===== src/rtl/fetch_unit_pkg.sv =====
// -----------------------------------------------------------------------------
// fetch_unit_pkg
// Shared definitions for the instruction-fetch stage: datapath width default,
// next-PC select encodings, reset/trap vector defaults and a helper that sizes
// the occupancy counters.
// No ports (package).
// -----------------------------------------------------------------------------
package fetch_unit_pkg;

    localparam int          DEFAULT_XLEN     = 32;
    localparam logic [31:0] DEFAULT_RESET_PC = 32'h0000_0000;
    localparam logic [31:0] DEFAULT_TRAP_VEC = 32'h0000_0100;
    localparam int          DEFAULT_IQ_DEPTH = 4;

    // Next-PC source; any non-sequential value is a redirect.
    typedef enum logic [1:0] {
        PC_SEQ    = 2'b00,
        PC_JUMP   = 2'b01,
        PC_BRANCH = 2'b10,
        PC_TRAP   = 2'b11
    } pc_sel_e;

    // Counter width able to hold 0..depth inclusive.
    function automatic int ctr_width(input int depth);
        return $clog2(depth) + 1;
    endfunction

endpackage


===== src/rtl/fetch_unit_if.sv =====
// -----------------------------------------------------------------------------
// fetch_unit_if
// Bundles the instruction-memory request/response channel and the
// fetch-to-decode channel of the fetch stage.
//   master : the fetch unit (drives imem request, decode-side instruction)
//   slave  : the environment (memory + decode)
// Signals:
//   imem_req_valid / imem_req_ready / imem_addr   request channel
//   imem_resp_valid / imem_resp_data              in-order response, no stall
//   if_valid / if_ready / if_instr / if_pc        instruction to decode
// -----------------------------------------------------------------------------
interface fetch_unit_if #(
    parameter int XLEN = fetch_unit_pkg::DEFAULT_XLEN
);
    logic            imem_req_valid;
    logic            imem_req_ready;
    logic [XLEN-1:0] imem_addr;
    logic            imem_resp_valid;
    logic [XLEN-1:0] imem_resp_data;
    logic            if_valid;
    logic            if_ready;
    logic [XLEN-1:0] if_instr;
    logic [XLEN-1:0] if_pc;

    modport master (
        output imem_req_valid, imem_addr,
        input  imem_req_ready, imem_resp_valid, imem_resp_data,
        output if_valid, if_instr, if_pc,
        input  if_ready
    );

    modport slave (
        input  imem_req_valid, imem_addr,
        output imem_req_ready, imem_resp_valid, imem_resp_data,
        input  if_valid, if_instr, if_pc,
        output if_ready
    );
endinterface


===== src/rtl/fetch_queue.sv =====
// -----------------------------------------------------------------------------
// fetch_queue
// DEPTH-entry in-order instruction queue. An entry is reserved (tagged with its
// PC) when a request issues, filled when its response returns, and popped by
// decode once full. Three pointers: reserve (tail), fill, head.
// Ports:
//   clk, reset      clock, synchronous active-high reset
//   i_flush         invalidate every entry, reserved or full
//   i_reserve/i_res_pc      allocate tail entry with PC tag
//   i_fill/i_fill_data      write oldest unfilled reserved entry
//   i_deq           pop head (ignored unless head is full)
//   o_no_slot       all DEPTH entries reserved
//   o_head_valid/o_head_pc/o_head_instr   head entry to decode
// -----------------------------------------------------------------------------
module fetch_queue
    import fetch_unit_pkg::*;
#(
    parameter int XLEN  = DEFAULT_XLEN,
    parameter int DEPTH = DEFAULT_IQ_DEPTH
) (
    input  logic            clk,
    input  logic            reset,
    input  logic            i_flush,
    input  logic            i_reserve,
    input  logic [XLEN-1:0] i_res_pc,
    input  logic            i_fill,
    input  logic [XLEN-1:0] i_fill_data,
    input  logic            i_deq,
    output logic            o_no_slot,
    output logic            o_head_valid,
    output logic [XLEN-1:0] o_head_pc,
    output logic [XLEN-1:0] o_head_instr
);
    localparam int PW = $clog2(DEPTH);
    localparam int CW = ctr_width(DEPTH);

    logic [XLEN-1:0] r_pc_mem    [DEPTH];
    logic [XLEN-1:0] r_instr_mem [DEPTH];
    logic            r_full      [DEPTH];
    logic [PW-1:0]   r_res_ptr;
    logic [PW-1:0]   r_fill_ptr;
    logic [PW-1:0]   r_head_ptr;
    logic [CW-1:0]   r_count;      // reserved entries, filled or not

    logic w_do_reserve;
    logic w_do_fill;
    logic w_do_deq;

    // A flush drops everything, so reserve/fill that cycle must not land.
    // A dequeue in the flush cycle still counts as accepted by decode.
    assign w_do_reserve = i_reserve & ~i_flush;
    assign w_do_fill    = i_fill & ~i_flush;
    assign w_do_deq     = i_deq & o_head_valid;

    assign o_no_slot    = (r_count == CW'(DEPTH));
    assign o_head_valid = r_full[r_head_ptr];
    assign o_head_pc    = r_pc_mem[r_head_ptr];
    assign o_head_instr = r_instr_mem[r_head_ptr];

    // Payload storage carries no reset; the full flags gate its use.
    always_ff @(posedge clk) begin
        if (w_do_reserve) begin
            r_pc_mem[r_res_ptr] <= i_res_pc;
        end
        if (w_do_fill) begin
            r_instr_mem[r_fill_ptr] <= i_fill_data;
        end
    end

    // Per-entry full flag. Fill only ever targets a reserved, unfilled entry,
    // and dequeue only a full one, so the two never collide on one slot.
    generate
        for (genvar gi = 0; gi < DEPTH; gi++) begin : g_full
            always_ff @(posedge clk) begin
                if (reset || i_flush) begin
                    r_full[gi] <= 1'b0;
                end else if (w_do_fill && (r_fill_ptr == PW'(gi))) begin
                    r_full[gi] <= 1'b1;
                end else if ((w_do_deq && (r_head_ptr == PW'(gi))) ||
                             (w_do_reserve && (r_res_ptr == PW'(gi)))) begin
                    r_full[gi] <= 1'b0;
                end
            end
        end
    endgenerate

    // Pointers wrap naturally because DEPTH is a power of two.
    always_ff @(posedge clk) begin
        if (reset || i_flush) begin
            r_res_ptr  <= '0;
            r_fill_ptr <= '0;
            r_head_ptr <= '0;
            r_count    <= '0;
        end else begin
            if (w_do_reserve) r_res_ptr  <= r_res_ptr + PW'(1);
            if (w_do_fill)    r_fill_ptr <= r_fill_ptr + PW'(1);
            if (w_do_deq)     r_head_ptr <= r_head_ptr + PW'(1);
            r_count <= r_count + CW'(w_do_reserve) - CW'(w_do_deq);
        end
    end

endmodule


===== src/rtl/fetch_unit.sv =====
// -----------------------------------------------------------------------------
// fetch_unit
// Instruction-fetch stage: PC register, next-PC mux (sequential / jump /
// branch / trap), in-order request issue, in-flight and drop counters, and an
// IQ_DEPTH-entry queue pairing each returned instruction with its PC.
// Responses belonging to requests issued before a redirect are discarded.
// Ports:
//   clk, reset        clock, synchronous active-high reset
//   pc_sel            00 seq, 01 jump, 10 branch, 11 trap (nonzero = redirect)
//   jump_target       target for pc_sel = 01
//   branch_target     target for pc_sel = 10
//   fbus              fetch_unit_if.master: imem request/response + decode
// -----------------------------------------------------------------------------
module fetch_unit
    import fetch_unit_pkg::*;
#(
    parameter int              XLEN     = DEFAULT_XLEN,
    parameter logic [XLEN-1:0] RESET_PC = DEFAULT_RESET_PC,
    parameter logic [XLEN-1:0] TRAP_VEC = DEFAULT_TRAP_VEC,
    parameter int              IQ_DEPTH = DEFAULT_IQ_DEPTH
) (
    input  logic              clk,
    input  logic              reset,
    input  logic [1:0]        pc_sel,
    input  logic [XLEN-1:0]   jump_target,
    input  logic [XLEN-1:0]   branch_target,
    fetch_unit_if.master      fbus
);
    localparam int CW = ctr_width(IQ_DEPTH);

    logic [XLEN-1:0] r_pc;
    logic [CW-1:0]   r_inflight;
    logic [CW-1:0]   r_drop_cnt;

    logic [XLEN-1:0] w_pc_next;
    logic [CW-1:0]   w_inflight_next;
    logic            w_redirect;
    logic            w_no_slot;
    logic            w_req_valid;
    logic            w_fire;
    logic            w_resp_fill;
    logic            w_head_valid;
    logic [XLEN-1:0] w_head_pc;
    logic [XLEN-1:0] w_head_instr;

    assign w_redirect  = (pc_sel != PC_SEQ);
    assign w_req_valid = ~w_redirect & ~w_no_slot & (r_inflight < CW'(IQ_DEPTH));
    assign w_fire      = w_req_valid & fbus.imem_req_ready;

    // Only responses for post-redirect requests may fill the queue; anything
    // arriving during a redirect is stale by definition.
    assign w_resp_fill = fbus.imem_resp_valid & ~w_redirect & (r_drop_cnt == '0);

    // Every response retires one in-flight request, dropped or not.
    assign w_inflight_next = r_inflight + CW'(w_fire) - CW'(fbus.imem_resp_valid);

    always_comb begin
        w_pc_next = r_pc;
        case (pc_sel_e'(pc_sel))
            PC_JUMP:   w_pc_next = jump_target;
            PC_BRANCH: w_pc_next = branch_target;
            PC_TRAP:   w_pc_next = TRAP_VEC;
            default: begin
                if (w_fire) begin
                    w_pc_next = r_pc + XLEN'(4);
                end
            end
        endcase
    end

    always_ff @(posedge clk) begin
        if (reset) begin
            r_pc       <= RESET_PC;
            r_inflight <= '0;
            r_drop_cnt <= '0;
        end else begin
            r_pc       <= w_pc_next;
            r_inflight <= w_inflight_next;
            if (w_redirect) begin
                // Everything still outstanding after this cycle is stale,
                // including requests already marked for dropping.
                r_drop_cnt <= r_inflight - CW'(fbus.imem_resp_valid);
            end else if (fbus.imem_resp_valid && (r_drop_cnt != '0)) begin
                r_drop_cnt <= r_drop_cnt - CW'(1);
            end
        end
    end

    fetch_queue #(
        .XLEN  (XLEN),
        .DEPTH (IQ_DEPTH)
    ) u_queue (
        .clk          (clk),
        .reset        (reset),
        .i_flush      (w_redirect),
        .i_reserve    (w_fire),
        .i_res_pc     (r_pc),
        .i_fill       (w_resp_fill),
        .i_fill_data  (fbus.imem_resp_data),
        .i_deq        (fbus.if_ready),
        .o_no_slot    (w_no_slot),
        .o_head_valid (w_head_valid),
        .o_head_pc    (w_head_pc),
        .o_head_instr (w_head_instr)
    );

    assign fbus.imem_req_valid = w_req_valid;
    assign fbus.imem_addr      = r_pc;
    assign fbus.if_valid       = w_head_valid;
    assign fbus.if_pc          = w_head_pc;
    assign fbus.if_instr       = w_head_instr;

endmodule


===== src/flat_wrapper.sv =====
// flat-port wrapper written by rule: the top's interface ports become plain ports
module fetch_unit_flat import fetch_unit_pkg::*;
#(
    parameter int              XLEN     = DEFAULT_XLEN,
    parameter logic [XLEN-1:0] RESET_PC = DEFAULT_RESET_PC,
    parameter logic [XLEN-1:0] TRAP_VEC = DEFAULT_TRAP_VEC,
    parameter int              IQ_DEPTH = DEFAULT_IQ_DEPTH
)
  (clk, reset, pc_sel, jump_target, branch_target, fbus_imem_req_valid, fbus_imem_addr, fbus_imem_req_ready, fbus_imem_resp_valid, fbus_imem_resp_data, fbus_if_valid, fbus_if_instr, fbus_if_pc, fbus_if_ready);
  fetch_unit_if #(.XLEN(XLEN)) fbus_i ();
  input  logic clk;
  input  logic reset;
  input  logic [1:0] pc_sel;
  input  logic [XLEN-1:0] jump_target;
  input  logic [XLEN-1:0] branch_target;
  output wire logic [$bits(fbus_i.imem_req_valid)-1:0] fbus_imem_req_valid;
  output wire logic [$bits(fbus_i.imem_addr)-1:0] fbus_imem_addr;
  input wire logic [$bits(fbus_i.imem_req_ready)-1:0] fbus_imem_req_ready;
  input wire logic [$bits(fbus_i.imem_resp_valid)-1:0] fbus_imem_resp_valid;
  input wire logic [$bits(fbus_i.imem_resp_data)-1:0] fbus_imem_resp_data;
  output wire logic [$bits(fbus_i.if_valid)-1:0] fbus_if_valid;
  output wire logic [$bits(fbus_i.if_instr)-1:0] fbus_if_instr;
  output wire logic [$bits(fbus_i.if_pc)-1:0] fbus_if_pc;
  input wire logic [$bits(fbus_i.if_ready)-1:0] fbus_if_ready;
  assign fbus_imem_req_valid = fbus_i.imem_req_valid;
  assign fbus_imem_addr = fbus_i.imem_addr;
  assign fbus_i.imem_req_ready = fbus_imem_req_ready;
  assign fbus_i.imem_resp_valid = fbus_imem_resp_valid;
  assign fbus_i.imem_resp_data = fbus_imem_resp_data;
  assign fbus_if_valid = fbus_i.if_valid;
  assign fbus_if_instr = fbus_i.if_instr;
  assign fbus_if_pc = fbus_i.if_pc;
  assign fbus_i.if_ready = fbus_if_ready;
  fetch_unit #(.XLEN(XLEN), .RESET_PC(RESET_PC), .TRAP_VEC(TRAP_VEC), .IQ_DEPTH(IQ_DEPTH)) u_core (.clk(clk), .reset(reset), .pc_sel(pc_sel), .jump_target(jump_target), .branch_target(branch_target), .fbus(fbus_i));
endmodule

===== config.mk =====
export PLATFORM = ihp-sg13g2
export DESIGN_NAME = fetch_unit_flat
export DESIGN_NICKNAME = d
export VERILOG_FILES = /design/src/rtl/fetch_unit_pkg.sv /design/src/rtl/fetch_unit_if.sv /design/src/rtl/fetch_queue.sv /design/src/rtl/fetch_unit.sv /design/src/flat_wrapper.sv
export SDC_FILE = /design/constraint.sdc
export NUM_CORES = 1
export LEC_CHECK = 0
export BUFFER_PORTS_ARGS = -buffer_cell sg13g2_buf_2
export CAP_MARGIN = 20
export CORE_MARGIN = 20
export CORE_UTILIZATION = 45
export DETAILED_ROUTE_END_ITERATION = 7
export GPL_ROUTABILITY_DRIVEN = 1
export GPL_TIMING_DRIVEN = 0
export PLACE_DENSITY = 0.8
export SLEW_MARGIN = 20
export SYNTH_ARGS = -nofsm -noshare
export SYNTH_HDL_FRONTEND = slang
export SYNTH_SLANG_ARGS = --single-unit

===== constraint.sdc =====
create_clock -name clk -period 1.3 [get_ports clk]
set_input_delay 0 -clock clk [delete_from_list [all_inputs] [get_ports clk]]
set_output_delay 0 -clock clk [all_outputs]
set_load 0.03 [all_outputs]

==> results.cfg, run 1 <==
[die]
rows = 63
core_region_area_um2 = 58200
io_pins = 201
die_w_um = 285
die_area_um2 = 81000
tap_cells = 0
initial_core_util_pct = 46.3
die_y_um = 285

[synthesis]
synth.top_cell.area_share_pct = 56.2
ys_seq_area_share_pct = 56.2
yosys_warnings = 1
synth_area_leaders = dfrbpq_1, mux2_1, mux4_1
syn_inst = 1142
ys_ff_latch = 309
synth_cell_types = 36
syn_area_um2 = 26900
yosysMostFrequentCell = dfrbpq_1
post-synth-top-area-cell = dfrbpq_1
synthTopCellsByCount = dfrbpq_1, mux2_1, o21ai_1, nand2_1, mux4_1
synthFlopType = dfrbpq_1
synth.avg_cell_area_um2 = 23.6

[worst_setup_path]
cp_max_fo = 7
cp.required_ns = 1.45
crit_path_top_delay_cell = or4_1
cpMostUsedCell = buf_8
startpoint_type = flip-flop
crit_type = flip-flop to flip-flop
crit_arrival_ns = 1.64
cpPeakStageDelay_ns = 0.21
worstSetupEndpointType = flip-flop
crit_chain = buf_8 -> nand4_1 -> or4_1 -> buf_8 -> buf_8 -> nor4_2 -> a221oi_1 -> a221oi_1

[route]
wl_metal3_mm = 28.4
via_count = 12200
drt-metal2-wl_mm = 35.3
via_per_inst = 6.27
drc = 0
routedWlPerCell_um = 35.8
wl_mm = 69.5
first_iter_violations = 771
wl_metal4_mm = 5.60
ant_nets = 0
drt_pass1_iterations = 6

[pwr]
leakage_nw = 1640
power.net_switching_w = 0.00453
comb_power_share_pct = 12.2
pwr-share-seq_pct = 56.2
powerDensity_nw_per_um2 = 650
swShare_pct = 18.3
p_int_w = 0.0202
p_clk_share_pct = 31.6
ir_drop_mv = 9.41

[place]
hpwl_mm = 48.1
dpl-instance-area_um2 = 31600
gp_congestion = 0.573
port_buffers = 199

[global_route]
grt_max_degree = 9
grt_use_total_pct = 10.5
grt_pass1_vias = 12400
antenna_found_initial = 0
grt_overflow = 0
grt_first_pass_wirelength_mm = 96.8

[sta]
drv_fanout = 0
hold_viol = 0
drv_slew = 0
slew_headroom_pct = 89.1
max_freq_ghz = 0.673
tightestPinTransition_ns = 0.274
fin_ws_ns = -0.186
rsz0062_at_grt = true
skew_ns = 0.0157
period_share_pct = 114
tns_ns = -2.48
setup_viol = 85
min_period_ns = 1.49

[layout]
areaGrowthSynthToFinish_pct = 41.3
final_area_um2 = 38000
nNetsFinal = 2044
num_antenna_cells = 0
final_layout_size_suffix_gt1_share_pct = 24.8

[run_status]
violations = negative setup slack
status = finished with violations

[clock_network]
numCtsBuffers = 48
cts-root-buf = buf_8
cts_tree = done
clockBufferDepth = 3
cts_sinks = 309
clk_pin_slew_ns = 0.03
clkLatencyLatePin_ns = 0.31
htree_levels = 3

[hold_path]
min_path_type = input pin to flip-flop

[flow_run]
drv_cap = 0
[repair_timing]
action,CTS,global route
hold endpoints to repair,148,0
setup endpoints to repair,333,283
gates resized for setup,249,115
setup buffers,73,51
hold buffers,69,0
pin swaps,33,28
[worst max-delay path, delay by kind of cell, from the launching register on]
family                 cells  cell delay (ns)
AND/OR/NAND/NOR            3             0.52
AO/OA/AOI/OAI              2             0.36
buffers and inverters      3             0.24
flip-flops                 1             0.19
[kinds of logic (layout without fill, tap and decap cells)]
| logic type | after synthesis | after routing | share of synthesized area [%] |
|---|---|---|---|
| flip-flops | 309 | 309 | 56.2 |
| AND/OR/NAND/NOR | 227 | 227 | 7.69 |
| XOR/XNOR | 7 | 7 | 0.378 |
| other | 1 | 309 | 0.0270 |
| buffers and inverters | 138 | 629 | 4.64 |
| multiplexers | 292 | 292 | 24.5 |
| AO/OA/AOI/OAI | 168 | 168 | 6.51 |
[per-layer routing]
metal	share of wire, %	global-route usage (%)	up-vias
Metal2	51	25.9	5649
Metal5	0.23	0	-
Metal4	8.1	1.14	31
Metal3	41	16.0	680
Metal1	-	-	5811
[area by class of cell]
cell class / instances / area (µm²)
tie cells: 309 / 2240
multi-input cells: 694 / 10700
repair buffers: 457 / 6010
inverters: 30 / 167
plain buffers: 92 / 1650
fillers: 2418 / 20200
flip-flops and latches: 309 / 15200
clock buffers: 50 / 2050
[through the flow]
stage | power (W) | setup WS [ns] | hold slack (ns) | utilization [%] | instances
after floorplan | 0.0155 | -0.0371 | 0.0989 | - | 1450
after global placement | 0.0164 | -0.388 | 0.188 | 53.4 | 1649
after detailed placement | 0.0165 | -0.713 | 0.191 | 54.2 | 1721
after CTS | 0.0245 | -0.0416 | 0.00231 | 63.0 | 1901
after global routing | 0.0252 | -0.230 | -0.00142 | 65.4 | 1941
final | 0.0247 | -0.186 | 0.0351 | 65.4 | 1941
[worst paths after layout]
path                            startpoint                       endpoint  slack (ns)  cells after the start
min reg2reg  u_core.u_queue.r_pc_mem[1][3]  u_core.u_queue.r_pc_mem[1][3]        0.29                      2
min                      branch_target[31]      u_core.fbus.imem_addr[31]        0.04                      4
max reg2reg       u_core.fbus.imem_addr[5]      u_core.fbus.imem_addr[29]       -0.19                      8
max               u_core.fbus.imem_addr[5]      u_core.fbus.imem_addr[29]       -0.19                      8
[flip-flops by register name (all words and copies together) (netlist names), named ones only]
signal and flops:
u_core.fbus.imem_addr 32, u_core.r_drop_cnt 3, u_core.r_inflight 3, u_core.u_queue.r_count 3, u_core.u_queue.r_fill_ptr 2, u_core.u_queue.r_full 4
u_core.u_queue.r_head_ptr 2, u_core.u_queue.r_instr_mem 128, u_core.u_queue.r_pc_mem 128, u_core.u_queue.r_res_ptr 2
[power groups by stage]
stage / registers (W) / logic, W / clock network, W
floorplan: 0.0139 / 0.00161 / 0
global placement: 0.0139 / 0.00242 / 0
detailed placement: 0.0140 / 0.00248 / 0
CTS: 0.0139 / 0.00280 / 0.00780
global route: 0.0139 / 0.00318 / 0.00812
finish: 0.0139 / 0.00301 / 0.00781
[cell usage in the layout (no fill, tap or decap), drive strengths merged]
| cell | instances |
|---|---|
| inv | 30 |
| nor2 | 31 |
| mux4 | 65 |
| xor2 | 1 |
| or4 | 5 |
| a21o | 14 |
| nor4 | 13 |
| nand3 | 19 |
| xnor2 | 6 |
| nand3b | 8 |
| tiehi | 309 |
| and3 | 3 |
| buf | 530 |
| a22oi | 32 |
| and2 | 12 |
| or2 | 5 |
| a21oi | 27 |
| mux2 | 227 |
| dfrbpq | 309 |
| or3 | 2 |
| nand2 | 67 |
| nor3 | 15 |
| nand4 | 18 |
| nor2b | 18 |
| o21ai | 74 |
| a221oi | 21 |
| and4 | 2 |
| nand2b | 9 |
| dlygate4sd3 | 69 |
Power figures use the tool's default switching activity.
==> run 2, diff against run 1 <==
- ABC_CLOCK_PERIOD_IN_PS: not set -> 1300
- PLACE_DENSITY: 0.8 -> 0.69
==> run 2 against run 1 <==
  * The flow still finishes with violations (negative setup slack)
  * Clock-buffer cell count unchanged
  * Sequential power about the same
  * Flip-flop and latch count unchanged
  * Cell count up 1.0%
  * Clock skew down 0.0042 ns
  * Register-to-register slack better by 0.08 ns
  * Global-route usage down 0.18 points
  * Via count down 3.2%
  * Combinational power down 4%
  * Hold slack worse by 0.012 ns
  * Power down 0.61%
==> results.cfg, run 2 (same netlist as run 1, synthesis figures left out) <==
[pwr]
p_clk_share_pct = 31.8
pwr-share-seq_pct = 56.5
p_int_w = 0.0201
comb_power_share_pct = 11.8
finalPower_w = 0.0246
power.net_switching_w = 0.00444
powerDensity_nw_per_um2 = 641
leakage_nw = 1590
ir_drop_mv = 22.8
swShare_pct = 18.1

[route]
wl_metal3_mm = 27.9
drt_pass1_iterations = 5
wl_mm = 65.8
wl_metal4_mm = 3.44
drc = 0
via_count = 11800
via_per_inst = 6.01
routedWlPerCell_um = 33.5
first_iter_violations = 812
drt-metal2-wl_mm = 34.3
ant_nets = 0

[global_route]
grt_overflow = 0
grt_use_total_pct = 10.3
grt_max_degree = 9
antenna_found_initial = 0
grt_first_pass_wirelength_mm = 94.7
grt_pass1_vias = 12200

[place]
port_buffers = 199
placedCellCount = 1721
hpwl_mm = 48.0
gp_congestion = 0.539

[die]
die_y_um = 285
initial_core_util_pct = 46.3
die_w_um = 285
core_region_area_um2 = 58200
tap_cells = 0
io_pins = 201
rows = 63
die_area_um2 = 81000

[layout]
most-common-layout-cells = tiehi, dfrbpq_1, buf_2, mux2_1, buf_1
fin_util_pct = 65.9
num_antenna_cells = 0
mostFrequentLayoutCell = tiehi
num-fill-cells = 2538
final_layout_size_suffix_gt1_share_pct = 24.6
nNetsFinal = 2064
areaGrowthSynthToFinish_pct = 42.5
fin_cells = 1961

[worst_setup_path]
cp_max_fo = 4
crit_arrival_ns = 1.61
crit_type = flip-flop to flip-flop
startpoint_type = flip-flop
worstSetupEndpointType = flip-flop
r2r_start = u_core.fbus.imem_addr[6]
r2r-end = u_core.fbus.imem_addr[31]
crit_chain = nand4_1 -> or4_1 -> buf_8 -> buf_16 -> buf_8 -> or4_1 -> or4_1 -> nand3_1
crit_path_top_delay_cell = or4_1
cpPeakStageDelay_ns = 0.23
cp.required_ns = 1.50
reg2regPathDepth = 8
timing.reg2reg.setup_slack_ns = -0.11
cpMostUsedCell = or4_1

[sta]
rsz0062_at_grt = true
hold_viol = 0
drv_slew = 0
period_share_pct = 108
max_freq_ghz = 0.710
slew_headroom_pct = 88.3
min_period_ns = 1.41
hold_ws_ns = 0.0234
tightestPinTransition_ns = 0.292
skew_ns = 0.0115
fin_ws_ns = -0.109
setup_viol = 137
drv_fanout = 0

[hold_path]
min_path_type = input pin to flip-flop
worstHoldEndpoint = u_core.fbus.imem_addr[20]
holdPathStages = 3
worstHoldStart = branch_target[20]

[clock_network]
htree_levels = 3
clk_pin_slew_ns = 0.03
clkLatencyLatePin_ns = 0.32
clockBufferDepth = 3
cts_sinks = 309
numCtsBuffers = 48
cts-root-buf = buf_8
cts_tree = done

[run_status]
violations = negative setup slack
status = finished with violations

[flow_run]
drv_cap = 0
[run 2: cell types whose count changed in the layout (fill, tap and decap cells not counted), sizes merged]
| cell | delta |
|---|---|
| dlygate4sd3 | -2 |
| buf | +22 |
[run 2: metal layers]
metal | GRT usage, % | share of wire (%) | vias to the layer above
Metal3 | 15.9 | 42 | 450
Metal4 | 0.656 | 5.2 | 14
Metal1 | - | - | 5846
Metal2 | 25.7 | 52 | 5470
Metal5 | 0 | 0.11 | -
[run 2: how the worst max path moves through the flow]
stage / from / slack [ns] / end
after floorplan: u_core.fbus.imem_addr[10] / -0.04 / u_core.fbus.imem_addr[26]
after CTS: u_core.fbus.imem_addr[4] / -0.15 / u_core.fbus.imem_addr[16]
after global placement: flip-flop / -0.39 / fbus_if_pc[14]
after detailed placement: pc_sel[0] / -0.70 / u_core.fbus.imem_addr[4]
after global routing: u_core.r_drop_cnt[0] / -0.18 / u_core.u_queue.r_instr_mem[0][7]
final: u_core.fbus.imem_addr[6] / -0.11 / u_core.fbus.imem_addr[31]
[run 2: timing repair]
item / 4_1_cts / 5_1_grt
hold buffers: 67 / 0
setup buffers: 97 / 61
pin swaps: 30 / 36
setup endpoints to repair: 342 / 304
gates resized for setup: 247 / 149
hold endpoints to repair: 148 / 0
cloned: 0 / 0
[run 2: worst max-delay path, delay by kind of cell, from the launching register on]
kind,cells,cell delay (ns)
simple gates,5,0.84
buf+inv,3,0.23
flops,1,0.21
[run 2: metrics by stage]
stage | TNS [ns] | worst slack [ns] | area, µm²
after CTS | -2.71 | -0.145 | 36700
after global routing | -18.82 | -0.179 | 38400
final | -8.71 | -0.109 | 38400
after global placement | -53.91 | -0.391 | 31000
after floorplan | -0.0607 | -0.0371 | 29200
after detailed placement | -125.08 | -0.702 | 31600
[run 2: final cells by class]
| class | instances | area [µm²] | area share (%) |
|---|---|---|---|
| Sequential cell | 309 | 15200 | 39.5 |
| Multi-Input combinational cell | 694 | 10800 | 28.1 |
| Timing Repair Buffer | 476 | 6370 | 16.6 |
| Tie cell | 309 | 2240 | 5.85 |
| Clock buffer | 50 | 2050 | 5.34 |
| Buffer | 93 | 1610 | 4.19 |
| Inverter | 30 | 169 | 0.440 |
[run 2: power by group through the flow]
stage               clock network [W]  logic, W  registers [W]
floorplan                           0   0.00161         0.0139
global placement                    0   0.00243         0.0139
detailed placement                  0   0.00249         0.0140
CTS                           0.00786   0.00278         0.0139
global route                  0.00817   0.00309         0.0139
finish                        0.00781   0.00289         0.0139
==> run 3, diff against run 2 <==
- CELL_PAD_IN_SITES_DETAIL_PLACEMENT: not set -> 1
- CELL_PAD_IN_SITES_GLOBAL_PLACEMENT: not set -> 1
- CORE_UTILIZATION: 45 -> 44
- PLACE_DENSITY: 0.69 -> not set
- PLACE_DENSITY_LB_ADDON: not set -> 0.1
- SKIP_CTS_REPAIR_TIMING: not set -> 1
==> run 3 against run 2 <==
  * Highest routed layer unchanged
  * Clock skew shrank 0.0022 ns
  * Register-to-register slack got worse by 0.07 ns
  * The run ends with negative hold slack, negative setup slack unresolved
  * Die area up 1.9%
  * Non-clock buffer count is 23 lower
  * Worst setup slack lost 0.071 ns
  * Cell area fell by 1.1%
==> results.cfg, run 3 (same netlist as run 1, synthesis figures left out) <==
[layout]
num_antenna_cells = 0
multi_input_area_um2 = 10700
most-common-layout-cells = tiehi, dfrbpq_1, mux2_1, buf_2, buf_1
final_layout_size_suffix_gt1_share_pct = 24.2
final_area_um2 = 38000
seq_area_um2 = 15200
num-fill-cells = 3343
areaGrowthSynthToFinish_pct = 41.0
mostFrequentLayoutCell = tiehi
nNetsFinal = 2041

[sta]
drv_slew = 0
rsz0062_at_grt = true
hold_viol = 2
drv_fanout = 0
tightestPinTransition_ns = 0.356
skew_ns = 0.00930
tns_ns = -2.36
setup_viol = 42
hold_ws_ns = -0.00246
min_period_ns = 1.48
slew_headroom_pct = 85.8
period_share_pct = 114
fin_ws_ns = -0.180
max_freq_ghz = 0.675

[pwr]
p_int_w = 0.0201
pwr-share-seq_pct = 56.4
swShare_pct = 18.3
power.net_switching_w = 0.00450
ir_drop_mv = 11.4
comb_power_share_pct = 11.6
leakage_nw = 1520
p_clk_share_pct = 32.0
powerDensity_nw_per_um2 = 648

[clock_network]
cts_sinks = 309
cts_tree = done
clkLatencyLatePin_ns = 0.31
numCtsBuffers = 48
clockBufferDepth = 3
clk_pin_slew_ns = 0.03
htree_levels = 3
cts-root-buf = buf_8

[die]
rows = 64
tap_cells = 0
die_y_um = 287
die_area_um2 = 82500
io_pins = 201
die_w_um = 287
core_region_area_um2 = 59700
initial_core_util_pct = 45.1

[worst_setup_path]
cp_max_fo = 6
crit_arrival_ns = 1.65
worstSetupEndpointType = flip-flop
cp.required_ns = 1.47
crit_type = flip-flop to flip-flop
startpoint_type = flip-flop

[global_route]
antenna_found_initial = 0
grt_max_degree = 9
grt_pass1_vias = 11800
grt_first_pass_wirelength_mm = 93.9
grt_overflow = 0
grt_use_total_pct = 10.1

[run_status]
status = finished with violations
violations = negative hold slack, negative setup slack

[route]
ant_nets = 0
via_count = 11400
wl_mm = 69.5
drc = 0
routedWlPerCell_um = 35.9
drt_pass1_iterations = 5
first_iter_violations = 502
via_per_inst = 5.90

[place]
hpwl_mm = 50.7
dp_slack_ns = -0.897
port_buffers = 199
dpl-instance-area_um2 = 31600
gp_congestion = 0.554

[flow_run]
drv_cap = 0

[hold_path]
min_path_type = input pin to flip-flop
run 3: cell types whose count changed in the layout (fill, tap and decap cells not counted), sizes merged:
cell         change
buf             -17
dlygate4sd3      -6
run 3: critical path, stage by stage, from the launching register on:
cell and delay (ns):
dfrbpq_2 0.21, buf_8 0.09, nand4_1 0.10, buf_2 0.11
or4_1 0.18, buf_8 0.09, buf_16 0.07, buf_4 0.07
buf_1 0.07, or4_1 0.19, nand3_1 0.07, a221oi_1 0.09
run 3: per-layer routing:
metal	GRT usage [%]	up-vias	wire, µm
Metal1	-	5804	-
Metal2	24.3	5398	37700
Metal3	16.5	228	29800
Metal4	0.430	6	1920
Metal5	0	-	61
run 3: power by group through the flow:
| stage | clock (W) | sequential [W] | combinational, W |
|---|---|---|---|
| 2_1_floorplan | 0 | 0.0139 | 0.00161 |
| 3_3_place_gp | 0 | 0.0140 | 0.00242 |
| 3_5_place_dp | 0 | 0.0140 | 0.00249 |
| 4_1_cts | 0.00791 | 0.0139 | 0.00251 |
| 5_1_grt | 0.00823 | 0.0139 | 0.00304 |
| 6_report | 0.00787 | 0.0139 | 0.00285 |
run 3: final cells by class:
| cell class | instances | share of cell area [%] |
|---|---|---|
| Tie cell | 309 | 5.91 |
| Inverter | 30 | 0.440 |
| Sequential cell | 309 | 40.0 |
| Buffer | 96 | 4.31 |
| Clock buffer | 50 | 5.40 |
| Multi-Input combinational cell | 694 | 28.1 |
| Timing Repair Buffer | 450 | 15.8 |
run 3: metrics by stage:
step	cells	power, W	utilization, %
6_report	1938	0.0246	63.6
5_1_grt	1938	0.0252	63.6
4_1_cts	1771	0.0243	56.3
3_5_place_dp	1721	0.0165	52.9
3_3_place_gp	1649	0.0164	52.0
2_1_floorplan	1450	0.0155	-
run 3: worst paths after layout:
| check | start | endpoint | slack, ns | cells after the start |
|---|---|---|---|---|
| worst max-delay path | u_core.fbus.imem_addr[6] | u_core.fbus.imem_addr[16] | -0.18 | 11 |
| worst min-delay path | jump_target[12] | u_core.fbus.imem_addr[12] | -0.002 | 3 |
| worst max register to register | u_core.fbus.imem_addr[6] | u_core.fbus.imem_addr[16] | -0.18 | 11 |
| worst min register to register | u_core.u_queue.r_pc_mem[3][17] | u_core.u_queue.r_pc_mem[3][17] | 0.28 | 2 |
